<file path="config.mk">
export PLATFORM = ihp-sg13g2
export DESIGN_NAME = serial_subtractor
export DESIGN_NICKNAME = d
export VERILOG_FILES = /design/src/rtl/serial_subtractor.sv
export SDC_FILE = /design/constraint.sdc
export NUM_CORES = 1
export LEC_CHECK = 0
export BUFFER_PORTS_ARGS = -buffer_cell sg13g2_buf_4
export CAP_MARGIN = 20
export CELL_PAD_IN_SITES_DETAIL_PLACEMENT = 0
export CELL_PAD_IN_SITES_GLOBAL_PLACEMENT = 1
export CORE_ASPECT_RATIO = 0.8
export CORE_UTILIZATION = 45
export DETAILED_ROUTE_END_ITERATION = 12
export PLACE_DENSITY = 0.79
export SYNTH_ARGS = -nofsm -noshare
export SYNTH_HDL_FRONTEND = slang
export SYNTH_SLANG_ARGS = --single-unit
</file>
<file path="constraint.sdc">
create_clock -name clk -period 1.22 [get_ports clk]
set_input_delay 0.122 -clock clk [delete_from_list [all_inputs] [get_ports clk]]
set_output_delay 0.122 -clock clk [all_outputs]
set_load 0.03 [all_outputs]
</file>
<file path="src/rtl/serial_subtractor.sv">
// Bit-serial subtractor: a - b - bor_in, LSB first, one bit per clock.
// Optional signed overflow flag enabled by defining SERIAL_SUB_OVF_EN.
module serial_subtractor #(
   parameter int WIDTH = 8
) (
   input  logic             clk,
   input  logic             rst_n,
   input  logic             start,
   input  logic [WIDTH-1:0] a,
   input  logic [WIDTH-1:0] b,
   input  logic             bor_in,
   output logic             busy,
   output logic             done,
   output logic [WIDTH-1:0] diff,
   output logic             bor_out,
   output logic             ovf
);

   localparam int CW = (WIDTH > 1) ? $clog2(WIDTH) : 1;
   localparam logic [CW-1:0] LAST = CW'(WIDTH - 1);

   typedef enum logic [1:0] {
      IDLE,
      SHIFT,
      DONE
   } state_t;

   state_t state;
   state_t state_nx;

   logic [WIDTH-1:0] a_sh;
   logic [WIDTH-1:0] b_sh;
   logic [WIDTH-2:0] res_sh;
   logic [WIDTH-1:0] res_nx;
   logic             bor;
   logic [CW-1:0]    cnt;
   logic             d;
   logic             bor_nx;
   logic             last;

   assign d      = a_sh[0] ^ b_sh[0] ^ bor;
   assign bor_nx = (~a_sh[0] & b_sh[0]) | (~(a_sh[0] ^ b_sh[0]) & bor);
   assign res_nx = {d, res_sh};
   assign last   = (cnt == LAST);

   assign busy = (state == SHIFT);
   assign done = (state == DONE);

   // State register
   always_ff @(posedge clk or negedge rst_n) begin
      if (!rst_n) begin
         state <= IDLE;
      end else begin
         state <= state_nx;
      end
   end

   // Next-state logic: start only matters in IDLE
   always_comb begin
      state_nx = state;
      unique case (state)
         IDLE:    if (start) state_nx = SHIFT;
         SHIFT:   if (last) state_nx = DONE;
         DONE:    state_nx = IDLE;
         default: state_nx = IDLE;
      endcase
   end

   // Operand capture, per-bit shift and result publication
   always_ff @(posedge clk or negedge rst_n) begin
      if (!rst_n) begin
         a_sh    <= '0;
         b_sh    <= '0;
         res_sh  <= '0;
         bor     <= 1'b0;
         cnt     <= '0;
         diff    <= '0;
         bor_out <= 1'b0;
      end else if (state == IDLE) begin
         if (start) begin
            a_sh   <= a;
            b_sh   <= b;
            bor    <= bor_in;
            res_sh <= '0;
            cnt    <= '0;
         end
      end else if (state == SHIFT) begin
         a_sh   <= a_sh >> 1;
         b_sh   <= b_sh >> 1;
         bor    <= bor_nx;
         res_sh <= res_nx[WIDTH-1:1];
         if (last) begin
            diff    <= res_nx;
            bor_out <= bor_nx;
         end else begin
            cnt <= cnt + 1'b1;
         end
      end
   end

`ifdef SERIAL_SUB_OVF_EN
   // On the last bit a_sh[0]/b_sh[0] are the operand sign bits and d is the result sign
   always_ff @(posedge clk or negedge rst_n) begin
      if (!rst_n) begin
         ovf <= 1'b0;
      end else if (state == SHIFT && last) begin
         ovf <= (a_sh[0] ^ b_sh[0]) & (a_sh[0] ^ d);
      end
   end
`else
   assign ovf = 1'b0;
`endif

endmodule

</file>
<file path="ihp-sg13g2_excerpts/config.mk">
# Some lines of ihp-sg13g2/config.mk
# A value set with ?= is a default, which the design's own settings replace.
export DONT_USE_CELLS += \
sg13g2_lgcp_1 \
sg13g2_sighold \
sg13g2_slgcp_1 \
sg13g2_dfrbp_2
export IO_PLACER_V ?= Metal2
export IO_PLACER_H ?= Metal3
export MIN_ROUTING_LAYER    ?= Metal2
export MAX_ROUTING_LAYER    ?= Metal5
</file>
<file path="ihp-sg13g2_excerpts/tech.lef">
# Some lines of ihp-sg13g2/lef/sg13g2_tech.lef
LAYER Metal1
  TYPE ROUTING ;
  DIRECTION HORIZONTAL ;
  PITCH 0.42 ;
  WIDTH 0.16 ;
END Metal1
LAYER Metal2
  TYPE ROUTING ;
  DIRECTION VERTICAL ;
  PITCH 0.48 ;
  WIDTH 0.20 ;
END Metal2
LAYER Metal3
  TYPE ROUTING ;
  DIRECTION HORIZONTAL ;
  PITCH 0.42 ;
  WIDTH 0.20 ;
END Metal3
LAYER Metal4
  TYPE ROUTING ;
  DIRECTION VERTICAL ;
  PITCH 0.48 ;
  WIDTH 0.20 ;
END Metal4
LAYER Metal5
  TYPE ROUTING ;
  DIRECTION HORIZONTAL ;
  PITCH 0.42 ;
  WIDTH 0.20 ;
END Metal5
# Some lines of ihp-sg13g2/lef/sg13g2_stdcell.lef
SITE CoreSite
  CLASS CORE ;
  SIZE 0.48 BY 3.78 ;
END CoreSite
</file>
<file path="ihp-sg13g2_excerpts/setRC.tcl">
# Some lines of ihp-sg13g2/setRC.tcl
# Resistance in kohm and capacitance in pF, per um of wire. Final timing uses extracted values instead.
set_layer_rc -layer Metal2 -resistance 2.53519E-03 -capacitance 1.69121E-04
set_layer_rc -layer Metal3 -resistance 1.54329E-03 -capacitance 1.82832E-04
set_layer_rc -layer Metal4 -resistance 6.31424E-04 -capacitance 1.66454E-04
set_layer_rc -layer Metal5 -resistance 6.84051E-04 -capacitance 8.57431E-05
set_wire_rc -signal -resistance 2.07259E-03 -capacitance 1.73072E-04
set_wire_rc -clock -resistance 2.48603E-03 -capacitance 1.44812E-04
</file>
<file path="ihp-sg13g2_excerpts/cells.lib">
/* Parts of the Liberty data used for synthesis and timing (excerpt, values as in the source). It
   holds, for a selection of cell families, the type with the most instances after synthesis of run
   1. Some cells of the worst setup path after synthesis of run 1 are included. Some of that path's
   arcs have their delay table, in full. Further tables are examples, with their first few index
   points only. Other cells, attributes and tables are omitted. */
/* ihp-sg13g2/lib/sg13g2_stdcell_typ_1p20V_25C.lib */
library (sg13g2_stdcell_typ_1p20V_25C) {
  delay_model : table_lookup;
  capacitive_load_unit (1,pf);
  leakage_power_unit : "1pW";
  time_unit : "1ns";
  voltage_unit : "1V";
  nom_temperature : 25;
  nom_voltage : 1.2;
  operating_conditions (sg13g2_stdcell_typ_1p20V_25C) {
    process : 1;
    temperature : 25;
    voltage : 1.2;
  }
  power_lut_template (POWER_7x7ds1) {
    variable_1 : input_transition_time;
    variable_2 : total_output_net_capacitance;
  }
  lu_table_template (TIMING_DELAY_7x7ds1) {
    variable_1 : input_net_transition;
    variable_2 : total_output_net_capacitance;
  }
  power_lut_template (passive_POWER_7x1ds1) {
    variable_1 : input_transition_time;
  }
  cell (sg13g2_a22oi_1) {
    area : 10.8486;
    cell_leakage_power : 138.865;
    pin (Y) {
      direction : "output";
      function : "!((A1*A2)+(B1*B2))";
      internal_power () {
        related_pin : "B2";
        rise_power (POWER_7x7ds1) {
          index_1 ("0.0186, 0.0966, 0.174");
          index_2 ("0.001, 0.0234, 0.039");
          values ( \
            "0.00281697, 0.00308297, 0.00307013", \
            "0.0025287, 0.00283682, 0.00290259", \
            "0.00258575, 0.00281569, 0.0028064" \
          );
        }
      }
    }
    pin (A1) {
      direction : "input";
      capacitance : 0.00310361;
    }
    pin (A2) {
      direction : "input";
      capacitance : 0.00309569;
    }
    pin (B1) {
      direction : "input";
      capacitance : 0.00303787;
    }
    pin (B2) {
      direction : "input";
      capacitance : 0.00301539;
    }
  }
  cell (sg13g2_buf_8) {
    area : 23.5872;
    pin (X) {
      direction : "output";
      function : "A";
      timing () {
        related_pin : "A";
        timing_sense : positive_unate;
        timing_type : combinational;
        cell_fall (TIMING_DELAY_7x7ds1) {
          index_1 ("0.0186, 0.0966, 0.174, 0.3294, 0.6408, 1.263, 2.5074");
          index_2 ("0.001, 0.1872, 0.312, 0.5184, 0.864, 1.44, 2.4");
          values ( \
            "0.0630408, 0.128584, 0.164302, 0.222447, 0.319423, 0.480942, 0.749679", \
            "0.100198, 0.166951, 0.202729, 0.260967, 0.357986, 0.519298, 0.787991", \
            "0.124937, 0.193854, 0.229647, 0.287936, 0.384826, 0.546217, 0.814808", \
            "0.160674, 0.234479, 0.270332, 0.328381, 0.425315, 0.58644, 0.855168", \
            "0.209615, 0.292884, 0.329405, 0.386781, 0.483137, 0.643491, 0.912004", \
            "0.270826, 0.368124, 0.405768, 0.465241, 0.5607, 0.720198, 0.98756", \
            "0.347584, 0.465706, 0.509064, 0.569767, 0.666411, 0.82741, 1.09411" \
          );
        }
      }
    }
    pin (A) {
      direction : "input";
      capacitance : 0.00856578;
    }
  }
  cell (sg13g2_dfrbpq_1) {
    area : 48.9888;
    cell_leakage_power : 510.516;
    pin (Q) {
      direction : "output";
      function : "IQ";
    }
    pin (CLK) {
      direction : "input";
      capacitance : 0.00276968;
      internal_power () {
        rise_power (passive_POWER_7x1ds1) {
          index_1 ("0.0186, 0.0966, 0.174");
          values ( \
            "0.0110468, 0.0106605, 0.0106869" \
          );
        }
      }
    }
    pin (D) {
      direction : "input";
      capacitance : 0.00141962;
    }
    pin (RESET_B) {
      direction : "input";
      capacitance : 0.00508666;
    }
    ff (IQ,IQN) {
      clear : "RESET_B'";
      clocked_on : "CLK";
      next_state : "D";
    }
  }
  cell (sg13g2_inv_1) {
    area : 5.4432;
    cell_leakage_power : 63.0032;
    pin (Y) {
      direction : "output";
      function : "!(A)";
    }
    pin (A) {
      direction : "input";
      capacitance : 0.00286745;
    }
  }
  cell (sg13g2_inv_4) {
    area : 10.8864;
    pin (Y) {
      direction : "output";
      function : "!(A)";
      timing () {
        related_pin : "A";
        timing_sense : negative_unate;
        timing_type : combinational;
        cell_rise (TIMING_DELAY_7x7ds1) {
          index_1 ("0.0186, 0.0966, 0.174, 0.3294, 0.6408, 1.263, 2.5074");
          index_2 ("0.001, 0.0936, 0.156, 0.2592, 0.432, 0.72, 1.2");
          values ( \
            "0.01671, 0.0844096, 0.127816, 0.19952, 0.319393, 0.519524, 0.852236", \
            "0.031066, 0.126824, 0.17191, 0.243966, 0.363921, 0.563875, 0.897199", \
            "0.0379709, 0.16034, 0.210845, 0.285806, 0.406411, 0.6062, 0.939507", \
            "0.0459545, 0.212193, 0.275806, 0.363018, 0.491678, 0.694287, 1.02737", \
            "0.0547583, 0.287164, 0.373185, 0.487323, 0.642389, 0.864387, 1.20605", \
            "0.0626853, 0.384039, 0.507319, 0.662527, 0.868879, 1.14411, 1.53181", \
            "0.0663318, 0.503964, 0.678712, 0.903827, 1.19042, 1.56368, 2.05668" \
          );
        }
      }
    }
    pin (A) {
      direction : "input";
      capacitance : 0.0112211;
    }
  }
  cell (sg13g2_o21ai_1) {
    area : 9.072;
    cell_leakage_power : 126.64;
    pin (Y) {
      direction : "output";
      function : "!((A1+A2)*B1)";
    }
    pin (A1) {
      direction : "input";
      capacitance : 0.00337155;
    }
    pin (A2) {
      direction : "input";
      capacitance : 0.0033406;
    }
    pin (B1) {
      direction : "input";
      capacitance : 0.00320963;
    }
  }
  cell (sg13g2_or2_1) {
    area : 9.072;
    pin (X) {
      direction : "output";
      function : "(A+B)";
      timing () {
        related_pin : "A";
        timing_sense : positive_unate;
        timing_type : combinational;
        cell_fall (TIMING_DELAY_7x7ds1) {
          index_1 ("0.0186, 0.0966, 0.174, 0.3294, 0.6408, 1.263, 2.5074");
          index_2 ("0.001, 0.0234, 0.039, 0.0648, 0.108, 0.18, 0.3");
          values ( \
            "0.0927283, 0.157376, 0.193404, 0.251186, 0.347438, 0.507274, 0.773598", \
            "0.122088, 0.187558, 0.223618, 0.281505, 0.377676, 0.537585, 0.803749", \
            "0.142595, 0.209748, 0.246085, 0.304107, 0.400403, 0.56034, 0.826462", \
            "0.172335, 0.242905, 0.279786, 0.338107, 0.434607, 0.594686, 0.861024", \
            "0.213307, 0.291009, 0.328787, 0.387454, 0.484162, 0.64445, 0.910705", \
            "0.26711, 0.357022, 0.396859, 0.456482, 0.553222, 0.713341, 0.979829", \
            "0.336375, 0.446058, 0.490839, 0.553883, 0.653295, 0.813734, 1.08136" \
          );
        }
      }
    }
    pin (A) {
      direction : "input";
      capacitance : 0.00246875;
    }
    pin (B) {
      direction : "input";
      capacitance : 0.00229712;
    }
  }
}
</file>
Word level (Yosys, flattened, before mapping)
Cells that the tools add are included.
{"block": "classes", "bitwise": 8, "n_reduce_logical": 6, "eq_ne": 6, "muxes": 19, "n_addsub": 1}
{"op": "$mux 8", "count": 6}
{"op": "$mux 7", "count": 3}
{"op": "$mux 3", "count": 4}
{"op": "$reduce_and 3->1", "count": 2}
{"op": "$mux 2", "count": 2}
{"op": "$ne 2x1->1 const B", "count": 2}
{"op": "$pmux 2 s2", "count": 1}
{"op": "$reduce_and 2->1", "count": 2}
{"op": "$add 3x1->3 const B", "count": 1}
{"op": "$eq 3x3->1 const B", "count": 1}
{"op": "$mux 1", "count": 3}
{"op": "$not 1->1", "count": 3}
{"op": "$and 1x1->1", "count": 2}
{"op": "$eq 2x1->1 const B", "count": 1}
{"op": "$eq 2x2->1 const B", "count": 1}
{"op": "$logic_not 2->1", "count": 1}
{"op": "$ne 2x2->1 const B", "count": 1}
{"op": "$reduce_bool 2->1", "count": 1}
{"op": "$xor 1x1->1", "count": 2}
{"op": "$or 1x1->1", "count": 1}
{"block": "word_totals", "register_bits": 38, "word_cells": 48, "in_bits": 20}

Depth between registers and ports, before layout
Gate-level depths: netlist of run 1.
{"block": "depth", "depth_word": 6, "ltp_mapped": 6, "ltp_nobuf": 4}

Worst setup path after synthesis of run 1
No wires, ideal clock.
{"block": "synth_timing", "path_kind": "register to register", "startpoint": "reg state[1]", "endpoint": "reg bor_out", "setup_ns": 0.122, "required_ns": 1.098, "setup_slack_ns": 0.329, "path_stages_with_launch": 7, "period_less_slack_ns": 0.891, "arrival_time_ns": 0.769, "cell_sequence": "dfrbpq_1 > buf_8 > nand2b_2 > or2_1 > buf_8 > inv_4 > mux2_1"}
{"block": "synth_between", "elab_chain_cells": 3, "elab_cells_between_ends": 4, "cone_classes": "eq/ne: 1; bitwise: 1; reduce/logical: 2"}
{"element": "start: declaration", "line": "28", "rtl": "state_t state;"}
{"element": "start signal: assignment", "line": "54", "rtl": "state <= state_nx;"}
{"element": "$logic_not 2->1", "line": "79", "rtl": "end else if (state == IDLE) begin"}
{"element": "$not 1->1 (no line)"}
{"element": "$reduce_and 3->1 (no line) *"}
{"element": "end signal: assignment", "line": "94", "rtl": "bor_out <= bor_nx;"}
{"element": "end: declaration", "line": "15", "rtl": "output logic bor_out,"}
Mark *: on every way between the ends. The rest lies on a longest branch, timed or not.
A chain may end at the register's enable or synchronous reset.

Worst setup path in the final report of run 1
{"block": "layout_timing", "startpoint": "reg state[1]", "endpoint": "out busy"}
{"block": "layout_between", "elab_chain_cells": 1}
{"element": "$eq 2x1->1", "line": "46", "rtl": "assign busy = (state == SHIFT);"}
{"element": "end: declaration", "line": "12", "rtl": "output logic busy,"}
Every way passes these cells.

Cells and area after synthesis of run 1, for the excerpt's cell types
{"cell_type": "dfrbpq_1", "count": 38, "area_um2": 1861.6}
{"cell_type": "o21ai_1", "count": 31, "area_um2": 281.2}
{"cell_type": "a22oi_1", "count": 30, "area_um2": 325.5}
{"cell_type": "inv_1", "count": 10, "area_um2": 54.4}
{"cell_type": "or2_1", "count": 4, "area_um2": 36.3}
{"cell_type": "buf_8", "count": 2, "area_um2": 47.2}
{"cell_type": "inv_4", "count": 1, "area_um2": 10.9}
{"cell_type": "other types (17)", "count": 47, "area_um2": 504.4}
{"cell_type": "all cells", "count": 163, "area_um2": 3121.4}

Worst setup path after synthesis of run 1, arc by arc
No wires, ideal clock.
{"block": "synth_path_start", "path_kind": "register to register", "launch_clk_at_ns": 0.0000}
{"cell_type": "dfrbpq_1", "pins": "CLK -> Q", "edge_in_out": "rise -> fall", "input_slew_ns": 0.0000, "load_pF": 0.0084, "arc_delay_ns": 0.1635, "t_out_ns": 0.1635}
{"cell_type": "buf_8", "pins": "A -> X", "edge_in_out": "fall -> fall", "input_slew_ns": 0.0358, "load_pF": 0.0202, "arc_delay_ns": 0.0780, "t_out_ns": 0.2415}
{"cell_type": "nand2b_2", "pins": "A_N -> Y", "edge_in_out": "fall -> fall", "input_slew_ns": 0.0238, "load_pF": 0.0213, "arc_delay_ns": 0.1329, "t_out_ns": 0.3744}
{"cell_type": "or2_1", "pins": "A -> X", "edge_in_out": "fall -> fall", "input_slew_ns": 0.0826, "load_pF": 0.0084, "arc_delay_ns": 0.1385, "t_out_ns": 0.5128}
{"cell_type": "buf_8", "pins": "A -> X", "edge_in_out": "fall -> fall", "input_slew_ns": 0.0448, "load_pF": 0.0492, "arc_delay_ns": 0.0926, "t_out_ns": 0.6054}
{"cell_type": "inv_4", "pins": "A -> Y", "edge_in_out": "fall -> rise", "input_slew_ns": 0.0346, "load_pF": 0.0065, "arc_delay_ns": 0.0240, "t_out_ns": 0.6294}
{"cell_type": "mux2_1", "pins": "S -> X", "edge_in_out": "rise -> fall", "input_slew_ns": 0.0174, "load_pF": 0.0014, "arc_delay_ns": 0.1394, "t_out_ns": 0.7688}
{"block": "synth_capture", "arrival_time_ns": 0.7688, "required_ns": 1.0976, "setup_slack_ns": 0.3288}

==> out/results.txt, run 1 <==
Status: completed
Fin. Hold Viols: 0
Vias in the first global route: 1544
Worst-path clk slew: 0.04 ns
Clock power frac: 12.3%
Root Buffer: buf_4
Die Span Y: 109.5 um
R2r startpoint: state[1]
Initial Util: 46.93%
Mean post-synth cell area: 19.16 um^2
Gate Count Post-Synth: 163
First-pass GRT wire length: 9.259 mm
Final setup vio count: 0
Number of cells on the worst reg-to-reg path: 4
Metal4 GRT Util: 0.4274%
Hold WC Path Type: input port to async pin
CTS buffer count: 9
Metal2 usage: 14.00%
Final #Nets: 232
GRT Overall Usage: 5.967%
Largest net degree at the start of global routing: 9
# fillers: 367
Mapped Area: 3123 um^2
Critical Path RT: 1.10 ns
Leak Pwr: 0.2045 uW
Initial drt markers: 71
Hold_ws: 0.1051 ns
CTS tree: built
Tap cells: 0
R2R setup slack: 0.16 ns
Post-synth cell types: 24
Net Sw Power: 1241 uW
Post-CTS Setup Repair Bufs: 0
Placed instance count: 201
Warnings from Yosys: 1
Port-buffer cells: 30
Number of diodes: 0
P_int: 3231 uW
Ratio of final minimum period to clock period: 91.92%
Routed vias: 1405
Busiest grt layer: Metal2
Worst Setup Path Type: register to output port
Pre-CTS setup slack: 0.1875 ns
Power per cell area: 1201 nW/um^2
CP Launch Type: register
Post-DR vias/cell: 6.627
IO Count: 32
Die Width: 128.1 um
FF-to-FF End: diff[3]
Post-DR wirelength/cell: 26.56 um
Slew Limit Headroom: 90.16%
Crit path max fanout: 8
Clk Latency, worst-skew pair: 0.22 ns
Actual slew at the worst max-slew pin: 0.2466 ns
Metal3 usage: 9.860%
Fraction of layout cells with a size suffix above 1: 20.75%
Layout area overhead: 19.23%
Core area: 6653 um^2
DPL Wire Length: 4.242 mm
CTS Sinks: 38
Fin worst setup slack: 0.09860 ns
Worst setup EP type: output port
Most common cell after layout, fill and taps aside: buf_4
Setup total negative slack: 0 ns
Routability cong.: 0.4870
Slew Viols, Final: 0
Initial antenna violation count: 0
VDD IR-drop max: 8.327 mV
Crit path arrival time: 1.00 ns
Fin cells: 212
CTS max path bufs: 2
Max-fanout violation count: 0
Drt total wl: 5.631 mm
Sequential share of power: 58.8%
Yosys reg bits: 38
Max Cap Viol: 0
Commonest non-fill, non-tap cells in the layout: 39 x buf_4, 38 x dfrbpq_1, 31 x o21ai_1
Final Power: 4473 uW
Sw frac: 27.75%
Hold-fix buffers, CTS: 0
Crit path time final: 1.121 ns
Mapped Nets: 183
Die area: 14030 um^2
Drt first pass iters: 4
Comb power frac: 28.9%
Register area share after synthesis: 59.64%
F_max: 891.7 MHz
Row count: 19
DR DRC count: 0
Post-DRT Antenna Nets: 0
H-tree depth: 3
RSZ-0062 raised after global routing: no
Total grt overflow: 0
Clock Skew: 0.005082 ns
==> power by group through the flow <==
stage	clock, uW	sequential [uW]	combinational (uW)
6_report	548	2630	1290
5_1_grt	613	2670	1440
4_1_cts	561	2630	1290
3_5_place_dp	0	2650	1280
3_3_place_gp	0	2640	1260
2_1_floorplan	0	2690	809
==> layout make-up <==
| class | instances | area (um^2) | share of cell area, % |
|---|---|---|---|
| clock buffer | 9 | 130.6 | 3.509 |
| timing repair buffer | 49 | 575.2 | 15.45 |
| sequential | 38 | 1862 | 50.00 |
| tie | 1 | 7.258 | 0.1949 |
| inverter | 11 | 67.13 | 1.803 |
| clock inverter | 2 | 10.89 | 0.2924 |
| multi-input combinational | 102 | 1070 | 28.75 |
==> cell families after synthesis <==
kind of cell	Yosys count	share of synthesized area (%)
other cells	1	0.2325
buf+inv	22	5.871
xor+xnor	2	0.9300
compound gates	69	22.05
simple gates	23	6.626
mux	8	4.650
flops	38	59.64
==> cells in the mapped netlist (all sizes together) <==
library cell | count | area, um^2
inv | 11 | 65.32
nor2b | 1 | 12.70
a221oi | 1 | 14.52
xnor2 | 2 | 29.03
a21oi | 6 | 54.43
nand2b | 2 | 23.59
mux2 | 8 | 145.2
and2 | 3 | 27.22
dfrbpq | 38 | 1862
a21o | 1 | 12.70
tielo | 1 | 7.258
nor2 | 4 | 29.03
a22oi | 30 | 325.5
and4 | 1 | 14.52
buf | 11 | 117.9
nor3 | 1 | 9.072
or2 | 4 | 36.29
o21ai | 31 | 281.2
nand2 | 5 | 36.29
nand3 | 2 | 18.14
==> how the worst max path moves through the flow <==
stage                     startpoint       to  slack (ns)  cells past startpoint
after detailed placement    state[1]  diff[2]        0.19                      4
final                       state[1]     busy         0.1                      4
after CTS                   state[1]     busy        0.03                      4
after global routing        state[1]     busy       0.005                      4
after floorplan             state[1]  bor_out        0.33                      6
after global placement      state[1]  diff[3]        0.21                      4
==> layer usage <==
layer | wire length, um | vias up
Metal1 | - | 720
Metal2 | 2904 | 652
Metal3 | 2533 | 33
Metal4 | 193 | 0
Metal5 | 0 | -
==> registers in the layout (all words and copies together) (netlist names) <==
name	flops
a_sh	8
b_sh	8
diff	8
res_sh	7
cnt	3
state	2
bor	1
bor_out	1
==> worst max-delay path, stage by stage, from the launching register on <==
cell	delay, ns
dfrbpq_1	0.22
nand2b_2	0.18
inv_2	0.10
buf_2	0.14
buf_4	0.13
==> stage by stage <==
stage | cell area (um^2) | utilization (%)
after floorplan | 3123 | -
after CTS | 3721 | 55.93
after global routing | 3723 | 55.96
final | 3723 | 55.96
after detailed placement | 3578 | 53.78
after global placement | 3578 | 53.78
==> timing repair <==
action / in CTS / in global routing
pin swaps: 0 / 0
setup endpoints to repair: 1 / 1
gates cloned: 0 / 0
gates resized for setup: 1 / 1
Power figures use the tool's default switching activity.
==> run 2, diff against run 1 <==
--- a/config.mk
+++ b/config.mk
@@ -13,6 +13,7 @@
 export CORE_UTILIZATION = 45
 export DETAILED_ROUTE_END_ITERATION = 12
 export PLACE_DENSITY = 0.79
+export REMOVE_ABC_BUFFERS = 1
 export SYNTH_ARGS = -nofsm -noshare
 export SYNTH_HDL_FRONTEND = slang
 export SYNTH_SLANG_ARGS = --single-unit
==> run 2 against run 1 <==
Worst setup slack improved by 0.016 ns. Count of clock-buffer cells in the layout did not move. Via count fell by 2.9%. Combinational power barely moved. Critical path depth did not move. Fmax rose by 1.4%. Non-clock buffer count rose by 1. Die area did not move. Flip-flop and latch count did not move. Sequential share of layout area fell by 0.12 points. Largest cell class unchanged.
==> out/results.txt, run 2 (same netlist as run 1, synthesis figures left out) <==
Crit path max fanout: 8 (unchanged)
Initial drt markers: 66 (was 71)
Routed Metal2 length: 3.049 mm (was 2.904 mm)
Row count: 19 (unchanged)
Clock Skew: 0.002287 ns (was 0.005082 ns)
Cell area after layout: 3732 um^2 (was 3723 um^2)
Metal2 usage: 14.56% (was 14.00%)
Post-DR vias/cell: 6.404 (was 6.627)
Die Width: 128.1 um (unchanged)
Actual slew at the worst max-slew pin: 0.2349 ns (was 0.2466 ns)
Drt first pass iters: 4 (unchanged)
Most common cell after layout, fill and taps aside: buf_4 (unchanged)
H-tree depth: 3 (unchanged)
IO Count: 32 (unchanged)
# fillers: 356 (was 367)
CTS max path bufs: 2 (unchanged)
Slew Viols, Final: 0 (unchanged)
Drt total wl: 5.477 mm (was 5.631 mm)
Vias in the first global route: 1444 (was 1544)
Clk Latency, worst-skew pair: 0.22 ns (about the same)
Initial Util: 46.93% (unchanged)
GRT Overall Usage: 5.872% (was 5.967%)
Crit-path cells: nand2b_2, inv_2, buf_2, buf_4 (unchanged)
Die Span Y: 109.5 um (unchanged)
Max Cap Viol: 0 (unchanged)
Core area: 6653 um^2 (unchanged)
DR DRC count: 0 (unchanged)
Slew Limit Headroom: 90.63% (was 90.16%)
CTS tree: built (unchanged)
Slowest stage delay, CP: 0.20 ns (was 0.22 ns)
Number of diodes: 0 (unchanged)
Metal4 wire len: 74 um (was 193 um)
First-pass GRT wire length: 9.036 mm (was 9.259 mm)
Status: completed (unchanged)
VDD IR-drop max: 7.078 mV (was 8.327 mV)
Worst-path clk slew: 0.04 ns (about the same)
CTS Sinks: 38 (unchanged)
Metal3 usage: 9.261% (was 9.860%)
Total grt overflow: 0 (unchanged)
Root Buffer: buf_4 (unchanged)
Fraction of layout cells with a size suffix above 1: 21.13% (was 20.75%)
Leak Pwr: 0.2070 uW (was 0.2045 uW)
Slowest CP cell: dfrbpq_1 (unchanged)
Ratio of final minimum period to clock period: 90.64% (was 91.92%)
RSZ-0062 raised after global routing: no (unchanged)
Fin. Hold Viols: 0 (unchanged)
DR WL Metal3: 2.353 mm (was 2.533 mm)
Routability cong.: 0.4910 (was 0.4870)
F_max: 904.3 MHz (was 891.7 MHz)
Largest net degree at the start of global routing: 9 (unchanged)
Metal4 GRT Util: 0.1972% (was 0.4274%)
Post-CTS Setup Repair Bufs: 0 (unchanged)
DPL Wire Length: 4.209 mm (was 4.242 mm)
Layout area overhead: 19.52% (was 19.23%)
Layout Utilization: 56.09% (was 55.96%)
CTS buffer count: 9 (unchanged)
Post-DR wirelength/cell: 25.71 um (was 26.56 um)
Hold WC Path Type: input port to async pin (unchanged)
Number of cells on the worst reg-to-reg path: 4 (unchanged)
R2r startpoint: state[1] (unchanged)
Crit path arrival time: 0.98 ns (was 1.00 ns)
Worst setup EP type: output port (unchanged)
CP Launch Type: register (unchanged)
Placed cell area: 3587 um^2 (was 3578 um^2)
Power per cell area: 1196 nW/um^2 (was 1201 nW/um^2)
Critical Path RT: 1.10 ns (about the same)
Die area: 14030 um^2 (unchanged)
Busiest grt layer: Metal2 (unchanged)
Top Registers: a_sh: 8 flops, b_sh: 8 flops, diff: 8 flops (unchanged)
Tap cells: 0 (unchanged)
Port-buffer cells: 30 (unchanged)
Crit path time final: 1.106 ns (was 1.121 ns)
Initial antenna violation count: 0 (unchanged)
Commonest non-fill, non-tap cells in the layout: 39 x buf_4, 38 x dfrbpq_1, 31 x o21ai_1 (unchanged)
Worst Setup Path Type: register to output port (unchanged)
Max-fanout violation count: 0 (unchanged)
Final #Nets: 233 (was 232)
Post-DRT Antenna Nets: 0 (unchanged)
Final Power: 4462 uW (was 4473 uW)
Routed vias: 1364 (was 1405)
FF-to-FF End: diff[2] (was diff[3])
R2R setup slack: 0.23 ns (was 0.16 ns)
Final setup vio count: 0 (unchanged)
[run 2: cell count changes in the layout (fill, tap and decap cells not counted), sizes merged]
cell and change:
buf +1
[run 2: cell type report]
class / count / area, um^2 / share of cell area, %
Clock buffer: 9 / 130.6 / 3.500
Inverter: 11 / 67.13 / 1.799
Timing Repair Buffer: 50 / 584.2 / 15.65
Tie cell: 1 / 7.258 / 0.1945
Multi-Input combinational cell: 102 / 1070 / 28.68
Sequential cell: 38 / 1862 / 49.88
Clock inverter: 2 / 10.89 / 0.2917
[run 2: how the worst max path moves through the flow]
stage               slack, ns      from  depth (start not counted)  endpoint
finish                   0.11  state[1]                          4      busy
global route             0.02  state[1]                          4      busy
CTS                      0.04  state[1]                          4      busy
detailed placement       0.23  state[1]                          4      busy
global placement         0.26  state[1]                          4      busy
floorplan               -0.04  state[1]                          4    cnt[1]
[run 2: through the flow]
step                setup slack [ns]  TNS (ns)  hold WS, ns  instances
CTS                          0.04051         0      0.09264        213
global placement              0.2648         0       0.2909        202
global route                 0.01583         0      0.08500        213
finish                        0.1142         0       0.1044        213
detailed placement            0.2306         0       0.2991        202
floorplan                   -0.04050  -0.04050       0.2190        152
[run 2: worst max-delay path, delay by kind of cell, from the launching register on]
kind          cells  cell delay (ns)
flops             1             0.20
simple gates      1             0.17
buf+inv           3             0.39
[run 2: timing repair]
action	CTS	global route
gates resized for setup	1	1
endpoints found under the hold margin	0	0
setup endpoints to repair	1	1
hold buffers	0	0
[run 2: power by group]
part           internal [uW]  switching, uW
combinational            569            726
sequential              2390            230
clock                    275            269
total                   3240           1220
[run 2: per-layer routing]
layer	part of all wire (%)	up-vias
Metal3	43	21
Metal2	56	618
Metal5	0	-
Metal4	1.4	0
Metal1	-	725
==> run 3, diff against run 2 <==
--- a/config.mk
+++ b/config.mk
@@ -5,14 +5,15 @@
 export SDC_FILE = /design/constraint.sdc
 export NUM_CORES = 1
 export LEC_CHECK = 0
-export BUFFER_PORTS_ARGS = -buffer_cell sg13g2_buf_4
 export CAP_MARGIN = 20
 export CELL_PAD_IN_SITES_DETAIL_PLACEMENT = 0
 export CELL_PAD_IN_SITES_GLOBAL_PLACEMENT = 1
 export CORE_ASPECT_RATIO = 0.8
-export CORE_UTILIZATION = 45
+export CORE_UTILIZATION = 49
+export CTS_BUF_LIST = sg13g2_buf_16
 export DETAILED_ROUTE_END_ITERATION = 12
-export PLACE_DENSITY = 0.79
+export DONT_BUFFER_PORTS = 1
+export PLACE_DENSITY = 0.78
 export REMOVE_ABC_BUFFERS = 1
 export SYNTH_ARGS = -nofsm -noshare
 export SYNTH_HDL_FRONTEND = slang
==> run 3 against run 2 <==
Design area fell by 5.3%. Non-clock buffer count shrank 36. Global-route usage about the same. Sequential power increased by 5%. Wire length decreased by 5.6%. First-iteration DRC count is 21% lower. Sequential share of layout area rose by 2.8 points.
==> out/results.txt, run 3 (same netlist as run 1, synthesis figures left out) <==
Ratio of final minimum period to clock period: 88.78% (was 90.64%)
Max-fanout violation count: 0 (unchanged)
Root Buffer: buf_16 (was buf_4)
F_max: 923.3 MHz (was 904.3 MHz)
Commonest non-fill, non-tap cells in the layout: 38 x dfrbpq_1, 31 x o21ai_1, 30 x a22oi_1 (was 39 x buf_4, 38 x dfrbpq_1, 31 x o21ai_1)
Slowest CP cell: dfrbpq_1 (unchanged)
RSZ-0062 raised after global routing: no (unchanged)
CP Launch Type: register (unchanged)
Crit path arrival time: 0.96 ns (was 0.98 ns)
Hold_ws: 0.06477 ns (was 0.1044 ns)
Core area: 6042 um^2 (was 6653 um^2)
Initial antenna violation count: 0 (unchanged)
DPL Wire Length: 3.777 mm (was 4.209 mm)
Leak Pwr: 0.1822 uW (was 0.2070 uW)
First-pass GRT wire length: 8.352 mm (was 9.036 mm)
Post-DR vias/cell: 6.966 (was 6.404)
Die Width: 124.3 um (was 128.1 um)
Fraction of layout cells with a size suffix above 1: 9.040% (was 21.13%)
Largest net degree at the start of global routing: 39 (was 9)
Top Registers: a_sh: 8 flops, b_sh: 8 flops, diff: 8 flops (unchanged)
Clk Latency, worst-skew pair: 0.16 ns (was 0.22 ns)
Routed vias: 1233 (was 1364)
Critical path buffer and inverter count: 3 (unchanged)
Slew Viols, Final: 0 (unchanged)
VDD IR-drop max: 7.321 mV (was 7.078 mV)
Total grt overflow: 0 (unchanged)
Status: completed (unchanged)
Routability cong.: 0.4733 (was 0.4910)
Max Cap Viol: 0 (unchanged)
Clock Skew: 0.002609 ns (was 0.002287 ns)
Crit-path cells: nand2b_2, inv_2, buf_2, buf_2 (was nand2b_2, inv_2, buf_2, buf_4)
Die area: 13220 um^2 (was 14030 um^2)
CTS tree: built (unchanged)
DR DRC count: 0 (unchanged)
Worst setup EP type: output port (unchanged)
Slowest stage delay, CP: 0.21 ns (was 0.20 ns)
Actual slew at the worst max-slew pin: 0.2950 ns (was 0.2349 ns)
IO Count: 32 (unchanged)
Vias in the first global route: 1274 (was 1444)
Worst Setup Path Type: register to output port (unchanged)
Fin. Hold Viols: 0 (unchanged)
Initial Util: 51.68% (was 46.93%)
Routed Metal2 length: 2.831 mm (was 3.049 mm)
Crit-path leading delay family: buffers and inverters (unchanged)
Row count: 18 (was 19)
GRT Overall Usage: 5.865% (was 5.872%)
Tap cells: 0 (unchanged)
Drt total wl: 5.173 mm (was 5.477 mm)
Post-CTS sizing: 0 (was 1)
CTS Sinks: 38 (unchanged)
Port-buffer cells: 0 (was 30)
Worst-path clk slew: 0.02 ns (was 0.04 ns)
Slew Limit Headroom: 88.23% (was 90.63%)
Drt first pass iters: 4 (unchanged)
Most common cell after layout, fill and taps aside: dfrbpq_1 (was buf_4)
H-tree depth: 3 (unchanged)
Layout area overhead: 13.13% (was 19.52%)
Initial drt markers: 52 (was 66)
Metal4 wire len: 46 um (was 74 um)
Final setup vio count: 0 (unchanged)
Worst path most repeated cell: buf_2
Layout Utilization: 58.47% (was 56.09%)
Final #Nets: 197 (was 233)
Power per cell area: 1471 nW/um^2 (was 1196 nW/um^2)
Post-DR wirelength/cell: 29.23 um (was 25.71 um)
Hold WC Path Type: input port to async pin (unchanged)
Post-CTS Setup Repair Bufs: 0 (unchanged)
Crit path time final: 1.083 ns (was 1.106 ns)
Number of diodes: 0 (unchanged)
CTS max path bufs: 2 (unchanged)
Crit path max fanout: 8 (unchanged)
CTS buffer count: 9 (unchanged)
DR WL Metal3: 2.295 mm (was 2.353 mm)
Post-DRT Antenna Nets: 0 (unchanged)
Critical Path RT: 1.10 ns (about the same)
Die Span Y: 106.4 um (was 109.5 um)
Hold-fix buffers, CTS: 0 (unchanged)
[run 3: cell types whose count changed in the layout (fill, tap and decap cells not counted)]
cell / previous run / this run
buf_4: 39 / 0
buf_2: 2 / 3
buf_1: 18 / 11
buf_16: 0 / 9
[run 3: report_power, final]
group / switching (uW) / internal (uW)
Sequential: 349 / 2400
Combinational: 562 / 412
Clock: 396 / 1070
Total: 1310 / 3890
[run 3: path summary, 6_finish.rpt]
check	start	endpoint	slack [ns]	cells after the start
worst max-delay path	state[1]	busy	0.14	4
worst min-delay path	rst_n	cnt[2]	0.06	0
worst max register to register	state[1]	diff[6]	0.20	4
worst min register to register	a_sh[7]	a_sh[7]	0.31	2
max in group asynchronous	rst_n	diff[3]	1.12	0
min in group clk	a[4]	a_sh[4]	0.11	2
[run 3: final cells by class]
type,instances,area [um^2]
clock buffers,9,408.2
clock inverters,2,10.89
fillers,309,2509
inverters,11,67.13
multi-input cells,102,1070
flip-flops and latches,38,1862
tie cells,1,7.258
repair buffers,14,107.1
[run 3: metrics by stage]
| step | worst slack [ns] | power, uW | instance area, um^2 | cells | TNS [ns] |
|---|---|---|---|---|---|
| final | 0.1369 | 5198 | 3533 | 177 | 0 |
| after global routing | 0.06060 | 5448 | 3533 | 177 | 0 |
| after CTS | 0.01135 | 5212 | 3529 | 177 | 0 |
| after detailed placement | 0.1881 | 3731 | 3110 | 166 | 0 |
| after global placement | 0.2220 | 3688 | 3110 | 166 | 0 |
| after floorplan | -0.04050 | 3403 | 3005 | 152 | -0.04050 |
[run 3: metal layers]
metal   track usage [%]  share of wire (%)
Metal3            8.963                 44
Metal5                0                  0
Metal4                0               0.89
Metal2            15.51                 55
